[config.mk]
export PLATFORM = ihp-sg13g2
export DESIGN_NAME = multicycle_control
export DESIGN_NICKNAME = d
export VERILOG_FILES = /design/src/rtl/multicycle_control.sv
export SDC_FILE = /design/constraint.sdc
export NUM_CORES = 1
export LEC_CHECK = 0
export BUFFER_PORTS_ARGS = -buffer_cell sg13g2_buf_1
export CAP_MARGIN = 20
export CORE_AREA = 18 18 81 84
export CTS_BUF_LIST = sg13g2_buf_16
export DETAILED_ROUTE_END_ITERATION = 8
export DIE_AREA = 0 0 99 102
export MAX_ROUTING_LAYER = Metal4
export PLACE_DENSITY = 0.49
export SETUP_SLACK_MARGIN = 0.3
export SLEW_MARGIN = 25
export SYNTH_ARGS = -nofsm -noshare
export SYNTH_HDL_FRONTEND = slang
export SYNTH_SLANG_ARGS = --single-unit
export TNS_END_PERCENT = 1
[constraint.sdc]
create_clock -name clk -period 0.8 [get_ports clk]
set_input_delay 0.04 -clock clk [delete_from_list [all_inputs] [get_ports clk]]
set_output_delay 0.04 -clock clk [all_outputs]
set_load 0.1 [all_outputs]
[src/rtl/multicycle_control.sv]
// -----------------------------------------------------------------------------
// multicycle_control
// Main control FSM for a multicycle MIPS datapath. Each instruction is
// sequenced through fetch, decode, execute, memory and writeback. The block
// drives the datapath mux selects and write enables, plus the 2-bit ALUOp
// that feeds the downstream ALU control decoder. FETCH, MEMRD and MEMWR wait
// for the memory-ready handshake before they advance.
//
// Ports
//   clk          rising-edge clock
//   rst_n        asynchronous active-low reset
//   Opcode[5:0]  IR[31:26]; sampled only in DECODE and MEMADR
//   MemReady     memory completes the current access this cycle
//   PCWrite, PCWriteCond, IorD, MemRead, MemWrite, IRWrite,
//   MemtoReg, RegDst, RegWrite, ALUSrcA, ALUSrcB[1:0], ALUOp[1:0],
//   PCSource[1:0]  datapath controls (Moore, decoded from the state)
//   IllegalOp    sticky unsupported-opcode flag, cleared only by reset
//   State[3:0]   current state, for debug
//
// Optional feature (macro MC_RETIRE_CNT_EN)
//   Adds RetireCount[31:0]. It counts retired instructions and wraps.
//   Illegal opcodes are not counted.
// -----------------------------------------------------------------------------
module multicycle_control #(
    parameter int STATE_W = 4
) (
    input  logic               clk,
    input  logic               rst_n,
    input  logic [5:0]         Opcode,
    input  logic               MemReady,
    output logic               PCWrite,
    output logic               PCWriteCond,
    output logic               IorD,
    output logic               MemRead,
    output logic               MemWrite,
    output logic               IRWrite,
    output logic               MemtoReg,
    output logic               RegDst,
    output logic               RegWrite,
    output logic               ALUSrcA,
    output logic [1:0]         ALUSrcB,
    output logic [1:0]         ALUOp,
    output logic [1:0]         PCSource,
    output logic               IllegalOp,
    output logic [STATE_W-1:0] State
`ifdef MC_RETIRE_CNT_EN
    ,
    output logic [31:0]        RetireCount
`endif
);

    localparam logic [3:0] S_FETCH   = 4'd0;
    localparam logic [3:0] S_DECODE  = 4'd1;
    localparam logic [3:0] S_MEMADR  = 4'd2;
    localparam logic [3:0] S_MEMRD   = 4'd3;
    localparam logic [3:0] S_MEMWB   = 4'd4;
    localparam logic [3:0] S_MEMWR   = 4'd5;
    localparam logic [3:0] S_EXEC    = 4'd6;
    localparam logic [3:0] S_RTYPEWB = 4'd7;
    localparam logic [3:0] S_BRANCH  = 4'd8;
    localparam logic [3:0] S_JUMP    = 4'd9;
    localparam logic [3:0] S_ADDIEX  = 4'd10;
    localparam logic [3:0] S_ADDIWB  = 4'd11;

    localparam logic [5:0] OP_RTYPE = 6'b000000;
    localparam logic [5:0] OP_LW    = 6'b100011;
    localparam logic [5:0] OP_SW    = 6'b101011;
    localparam logic [5:0] OP_BEQ   = 6'b000100;
    localparam logic [5:0] OP_J     = 6'b000010;
    localparam logic [5:0] OP_ADDI  = 6'b001000;

    logic [3:0] r_state;
    logic [3:0] w_next_state;
    logic       w_illegal_hit;
    logic       r_illegal;

    // Raw Moore decode, before the reset gating of the write enables.
    logic       w_pc_write;
    logic       w_pc_write_cond;
    logic       w_mem_read;
    logic       w_mem_write;
    logic       w_ir_write;
    logic       w_reg_write;

    // State register.
    always_ff @(posedge clk or negedge rst_n) begin
        if (!rst_n) begin
            r_state <= S_FETCH;
        end else begin
            r_state <= w_next_state;
        end
    end

    // Sticky illegal-opcode flag; only reset clears it.
    always_ff @(posedge clk or negedge rst_n) begin
        if (!rst_n) begin
            r_illegal <= 1'b0;
        end else if (w_illegal_hit) begin
            r_illegal <= 1'b1;
        end else begin
            r_illegal <= r_illegal;
        end
    end

    // Next-state logic; Opcode is consulted only in DECODE and MEMADR.
    always_comb begin
        w_next_state  = S_FETCH;
        w_illegal_hit = 1'b0;
        case (r_state)
            S_FETCH:   w_next_state = MemReady ? S_DECODE : S_FETCH;
            S_DECODE: begin
                case (Opcode)
                    OP_RTYPE: w_next_state = S_EXEC;
                    OP_LW:    w_next_state = S_MEMADR;
                    OP_SW:    w_next_state = S_MEMADR;
                    OP_BEQ:   w_next_state = S_BRANCH;
                    OP_J:     w_next_state = S_JUMP;
                    OP_ADDI:  w_next_state = S_ADDIEX;
                    default: begin
                        w_next_state  = S_FETCH;
                        w_illegal_hit = 1'b1;
                    end
                endcase
            end
            S_MEMADR:  w_next_state = (Opcode == OP_LW) ? S_MEMRD : S_MEMWR;
            S_MEMRD:   w_next_state = MemReady ? S_MEMWB : S_MEMRD;
            S_MEMWB:   w_next_state = S_FETCH;
            S_MEMWR:   w_next_state = MemReady ? S_FETCH : S_MEMWR;
            S_EXEC:    w_next_state = S_RTYPEWB;
            S_RTYPEWB: w_next_state = S_FETCH;
            S_BRANCH:  w_next_state = S_FETCH;
            S_JUMP:    w_next_state = S_FETCH;
            S_ADDIEX:  w_next_state = S_ADDIWB;
            S_ADDIWB:  w_next_state = S_FETCH;
            // Encodings 12-15 are unreachable; recover to FETCH.
            default:   w_next_state = S_FETCH;
        endcase
    end

    // Output decode from the state register (MemReady gates only FETCH).
    always_comb begin
        w_pc_write      = 1'b0;
        w_pc_write_cond = 1'b0;
        IorD            = 1'b0;
        w_mem_read      = 1'b0;
        w_mem_write     = 1'b0;
        w_ir_write      = 1'b0;
        MemtoReg        = 1'b0;
        RegDst          = 1'b0;
        w_reg_write     = 1'b0;
        ALUSrcA         = 1'b0;
        ALUSrcB         = 2'b00;
        ALUOp           = 2'b00;
        PCSource        = 2'b00;
        case (r_state)
            S_FETCH: begin
                w_mem_read = 1'b1;
                ALUSrcB    = 2'b01;
                w_ir_write = MemReady;
                w_pc_write = MemReady;
            end
            S_DECODE: begin
                ALUSrcB = 2'b11;
            end
            S_MEMADR: begin
                ALUSrcA = 1'b1;
                ALUSrcB = 2'b10;
            end
            S_MEMRD: begin
                w_mem_read = 1'b1;
                IorD       = 1'b1;
            end
            S_MEMWB: begin
                w_reg_write = 1'b1;
                MemtoReg    = 1'b1;
            end
            S_MEMWR: begin
                w_mem_write = 1'b1;
                IorD        = 1'b1;
            end
            S_EXEC: begin
                ALUSrcA = 1'b1;
                ALUOp   = 2'b10;
            end
            S_RTYPEWB: begin
                RegDst      = 1'b1;
                w_reg_write = 1'b1;
            end
            S_BRANCH: begin
                ALUSrcA         = 1'b1;
                ALUOp           = 2'b01;
                w_pc_write_cond = 1'b1;
                PCSource        = 2'b01;
            end
            S_JUMP: begin
                w_pc_write = 1'b1;
                PCSource   = 2'b10;
            end
            S_ADDIEX: begin
                ALUSrcA = 1'b1;
                ALUSrcB = 2'b10;
            end
            S_ADDIWB: begin
                w_reg_write = 1'b1;
            end
            default: begin
                w_pc_write = 1'b0;
            end
        endcase
    end

    // Write enables are forced low combinationally while reset is asserted,
    // so no state element in the datapath is disturbed during reset.
    assign PCWrite     = w_pc_write      & rst_n;
    assign PCWriteCond = w_pc_write_cond & rst_n;
    assign MemRead     = w_mem_read      & rst_n;
    assign MemWrite    = w_mem_write     & rst_n;
    assign IRWrite     = w_ir_write      & rst_n;
    assign RegWrite    = w_reg_write     & rst_n;
    assign IllegalOp   = r_illegal;
    assign State       = r_state;

`ifdef MC_RETIRE_CNT_EN
    logic [31:0] r_retire_cnt;
    logic        w_retire;

    // An instruction retires on the edge that leaves its last state.
    always_comb begin
        w_retire = 1'b0;
        case (r_state)
            S_MEMWB:   w_retire = 1'b1;
            S_MEMWR:   w_retire = MemReady;
            S_RTYPEWB: w_retire = 1'b1;
            S_BRANCH:  w_retire = 1'b1;
            S_JUMP:    w_retire = 1'b1;
            S_ADDIWB:  w_retire = 1'b1;
            default:   w_retire = 1'b0;
        endcase
    end

    // Retired-instruction counter; wraps naturally at 32 bits.
    always_ff @(posedge clk or negedge rst_n) begin
        if (!rst_n) begin
            r_retire_cnt <= 32'd0;
        end else if (w_retire) begin
            r_retire_cnt <= r_retire_cnt + 32'd1;
        end else begin
            r_retire_cnt <= r_retire_cnt;
        end
    end

    assign RetireCount = r_retire_cnt;
`endif

endmodule

# Word level (Yosys, flattened, before mapping)
# Index checks and enable logic that the tools add are counted.
# totals
ff_bits,5
latch_bits,0
ramBits,0
romBits,0
out_inout_bits,21
word_cells,54
n_memories,0
# classes
add_sub_neg,0
mul,0
n_div,0
n_lt_le_gt_ge,0
eq_ne,16
n_shift,0
n_mux,21
n_bitwise,6
n_reduce_logical,9
# ops
op,n
4-bit one-hot mux with 7 select lines,1
4-bit one-hot mux with 5 select lines,1
4-bit by 3-bit equality test with 1-bit output (second input constant),4
4-bit equality test (second input constant),4
6-bit equality test (second input constant),2
1-bit 2-to-1 mux,12
3-bit 2-to-1 mux,3
4-bit by 2-bit equality test with 1-bit output (second input constant),2
2-bit one-hot mux with 2 select lines,2
2-bit OR reduction,4
1-bit bitwise AND,6
6-bit by 2-bit equality test with 1-bit output (second input constant),1
6-bit by 3-bit equality test with 1-bit output (second input constant),1
6-bit by 4-bit equality test with 1-bit output (second input constant),1
6-bit zero test,1
2-bit one-hot mux with 3 select lines,1
6-bit OR reduction,1
4-bit by 1-bit equality test with 1-bit output (second input constant),1
4-bit zero test,1
4-bit OR reduction,1
3-bit OR reduction,1
1-bit one-hot mux with 2 select lines,1

# Longest topological paths before layout
# depth
word_depth,4
depth_mapped,5
depth_no_buf,4

# Least setup slack after synthesis
# OpenSTA, ideal clock, no wires.
# synth_timing
path_kind,flip-flop to output port
from,"register r_state[3], in the netlist State[3]"
to,output PCWriteCond
t_arrival_ns,2.252
t_required_ns,0.760
slack_ns,-1.492
path_stages_with_launch,4
path_buffers,0
path_cell_list,dfrbpq_1 nand2b_1 nor3_1 and2_1
# synth_between
elab_chain_cells,3
# synth_lines
element,line_no,rtl
from (decl),72,logic [3:0] r_state;
from (signal assigned),90,r_state <= w_next_state;
4-bit equality test,155,case (r_state)
1-bit 2-to-1 mux,155,
1-bit bitwise AND,215,assign PCWriteCond = w_pc_write_cond & rst_n;
to (decl),32,"output logic PCWriteCond,"
# No other way between the ends.

# Worst setup path in the final report
# layout_timing
from,"register r_state[3], in the netlist State[3]"
to,output RegWrite
# layout_between
elab_chain_cells,4
# layout_lines
element,line_no,rtl
4-bit equality test or 4-bit by 3-bit equality test with 1-bit output (tied branches),155,
3-bit OR reduction (no source line) (*),n/a,
1-bit 2-to-1 mux (*),155,
1-bit bitwise AND (*),219,assign RegWrite = w_reg_write & rst_n;
to (decl),39,"output logic RegWrite,"
# Mark *: on every way between the ends. The rest lies on a longest branch, timed or not.

==> metrics <==
CTS Sinks=5; Yosys cell types=26; Post-Route WL=3110 um; die area=0.0101 mm^2; CP required=0.76 ns; max-fanout violation count=0; main combinational cell family by area after synthesis=simple AND/OR/NAND/NOR gates; Syn Inst Count=84; Final period util=1.12; Final Hold Viols=0; Layout area overhead=113%; post-synthesis compound-gate area fraction=0.184; R2R depth=7; synth top area cells=dfrbpq_1, a21oi_1, nor3_1; routed length on Metal4=24 um; Clock Latency Late Sink=0.12 ns; Setup TNS=-1.04 ns; Antenna Nets Post-Route=0; die width=99 um; Synth Area per Inst=11.9 um^2; Avg Vias per Cell=roughly 5.3; Hold Path Sink=State[2]$_DFF_PN0_; CTS buffer count=3; length of routed Metal3 wiring=1140 um; Slew HR=0.914; root buffer cell=buf_16; RSZ-0062 raised after global routing=true; initial antenna violation count=0; Critical Path AT=0.86 ns; WHS Path Cells=3; DP Wirelength=2460 um; Hold-fix buffers, CTS=0; post-synth net total=93; diodes inserted=0; GRT Metal3 Usage=0.0554; worst reg2reg endpoint=State[1]$_DFF_PN0_; Clock Pin Slew Worst Setup and Hold Paths=0.02 ns; GR Metal4 Demand/Resource=0; worst vdd ir=3830 uV; sequential-to-total area share from yosys stat=0.244; first-pass GRT wire length=4860 um; Design Area, Final=0.00213 mm^2; actual slew at the worst max-slew pin=0.214 ns; DR iter-0 viols=43; share of layout cells above drive strength 1=0.436; Pre-antenna DRT Iters=4; Reg-to-Reg Start=State[0]$_DFF_PN0_; GR Util Metal2=0.124; Final Setup Violations=19; flops & latches, synth=5; Simple-Gate Fraction of Synth Area=0.459; CORE AREA=0.00401 mm^2; Tapcell Cnt=0; yosys warns=1; Die Y=102 um; status=finished with violations; Initial Util=0.250; H-tree level count=1; final slew viol count=0; failing checks=negative setup slack; XOR/XNOR Fraction of Synth Area=0.0289; max cap viols=0; Leakage=140 nW; vias in the first global route=758; gr busiest metal=Metal2; Tot GR Track Use=0.0593; Post-route DRC=0; Hold Path Origin=Opcode[3]; hold_ws=~0.21 ns; Clock Skews=roughly 0.0012 ns; power density cells=707 mW/mm^2; post-synthesis mux area share=0.0181; Routed Metal2 length=1950 um; via count=787; post-synth top area share=0.244; nets=159; worst-path fanout max=8; final worst slack=-0.0950 ns; Placed Area=between 0.0015 and 0.002 mm^2; Clock Tree Buf Depth=2; Achievable Freq=1120 MHz; Setup crit start kind=register; number of top-level pins=30; wire per inst=20.9 um; num rows=17; cell accounting for the most synthesized area=dfrbpq_1; Worst R2R Setup Slack=-0.1 ns; pin count of the biggest net entering global routing=9; critical path endpoint category=output pin; WS Path Type=reg -> out; CTS tree=done; GPL Wtd Cong=roughly 0.66; synthesized area=0.00100 mm^2; IO Port Bufs=29; HP Class=in -> reg; Setup WS pre-CTS=-0.0209 ns; crit path time final=0.895 ns; Overflow after GRT=0
state kept, by name (all words and copies together), names as in the netlist:
register / count
State: 4
IllegalOp: 1
timing repair:
action	4_1_cts	5_1_grt
pin swaps	7	8
cloned	0	0
setup buffers	7	9
gates resized for setup	19	9
setup endpoints to repair	26	25
cell usage after synthesis:
cell	count
xor2_1	1
nor4_1	3
xnor2_1	1
nor2_2	1
and2_1	4
or3_1	1
nand2b_1	7
nor3_1	9
nor4_2	1
nand3b_1	1
nand4_1	2
nor2b_1	4
nor2_1	4
dfrbpq_1	5
nand2_2	2
a22oi_1	1
a21oi_1	9
nand3_1	2
mux2_1	1
buf_2	4
inv_1	4
buf_1	1
o21ai_1	6
nand2_1	5
a21o_1	3
nor2b_2	2
worst max-delay path by stage:
stage	slack (ns)	cells past startpoint	start	endpoint
floorplan	-0.72	3	State[3]$_DFF_PN0_	PCWriteCond
global placement	-0.02	5	State[3]$_DFF_PN0_	RegWrite
detailed placement	-0.02	5	State[3]$_DFF_PN0_	RegWrite
CTS	-0.10	5	State[0]$_DFF_PN0_	PCWrite
global route	-0.14	7	State[0]$_DFF_PN0_	State[1]$_DFF_PN0_
finish	-0.1	5	State[3]$_DFF_PN0_	RegWrite
layer usage:
layer / share of wire / up-vias
Metal3: 0.37 / 6
Metal2: 0.63 / 350
Metal5: 0 / -
Metal1: - / 431
Metal4: 0.0077 / 0
layout by cell type, fill, tap and decap left out, types with 4 or more instances in the layout:
cell	synthesis	routed
nand2_1	5	4
a21oi_2	0	4
buf_2	4	4
nand2b_1	7	5
dfrbpq_2	0	4
nor2_2	1	4
o21ai_1	6	6
a21oi_1	9	5
nor3_2	0	7
buf_1	1	35
buf_8	0	24
inv_1	4	5
stage by stage:
stage / utilization / total power, mW / instances
final: 0.532 / 1.51 / 149
after global routing: 0.532 / 1.56 / 149
after CTS: 0.496 / 1.48 / 140
after detailed placement: 0.425 / 0.773 / 129
after global placement: 0.425 / 0.769 / 129
after floorplan: - / 0.621 / 84
cell families after synthesis:
family	count (synthesis)
xor+xnor	2
buf+inv	9
mux	1
compound gates	19
simple gates	48
flops	5
worst max-delay path: stages (launching register included):
cell	delay, ns
dfrbpq_2	0.22
nand2b_1	0.15
nor3_1	0.11
a21oi_1	0.07
nor2_2	0.07
buf_8	0.12
report_power, final:
group / switching (mW) / total, mW / internal (mW)
sequential: 0.0113 / 0.360 / 0.349
clock: 0.115 / 0.662 / 0.547
combinational: 0.287 / 0.487 / 0.199
total: 0.413 / 1.51 / 1.10
final cells by class:
class	count	area [um^2]
fill	244	1880
timing repair buffer	66	900
multi-input combinational	70	818
sequential	5	252
clock buffer	3	136
inverter	4	21.8
clock inverter	1	5.44
Power figures use the tool's default switching activity.
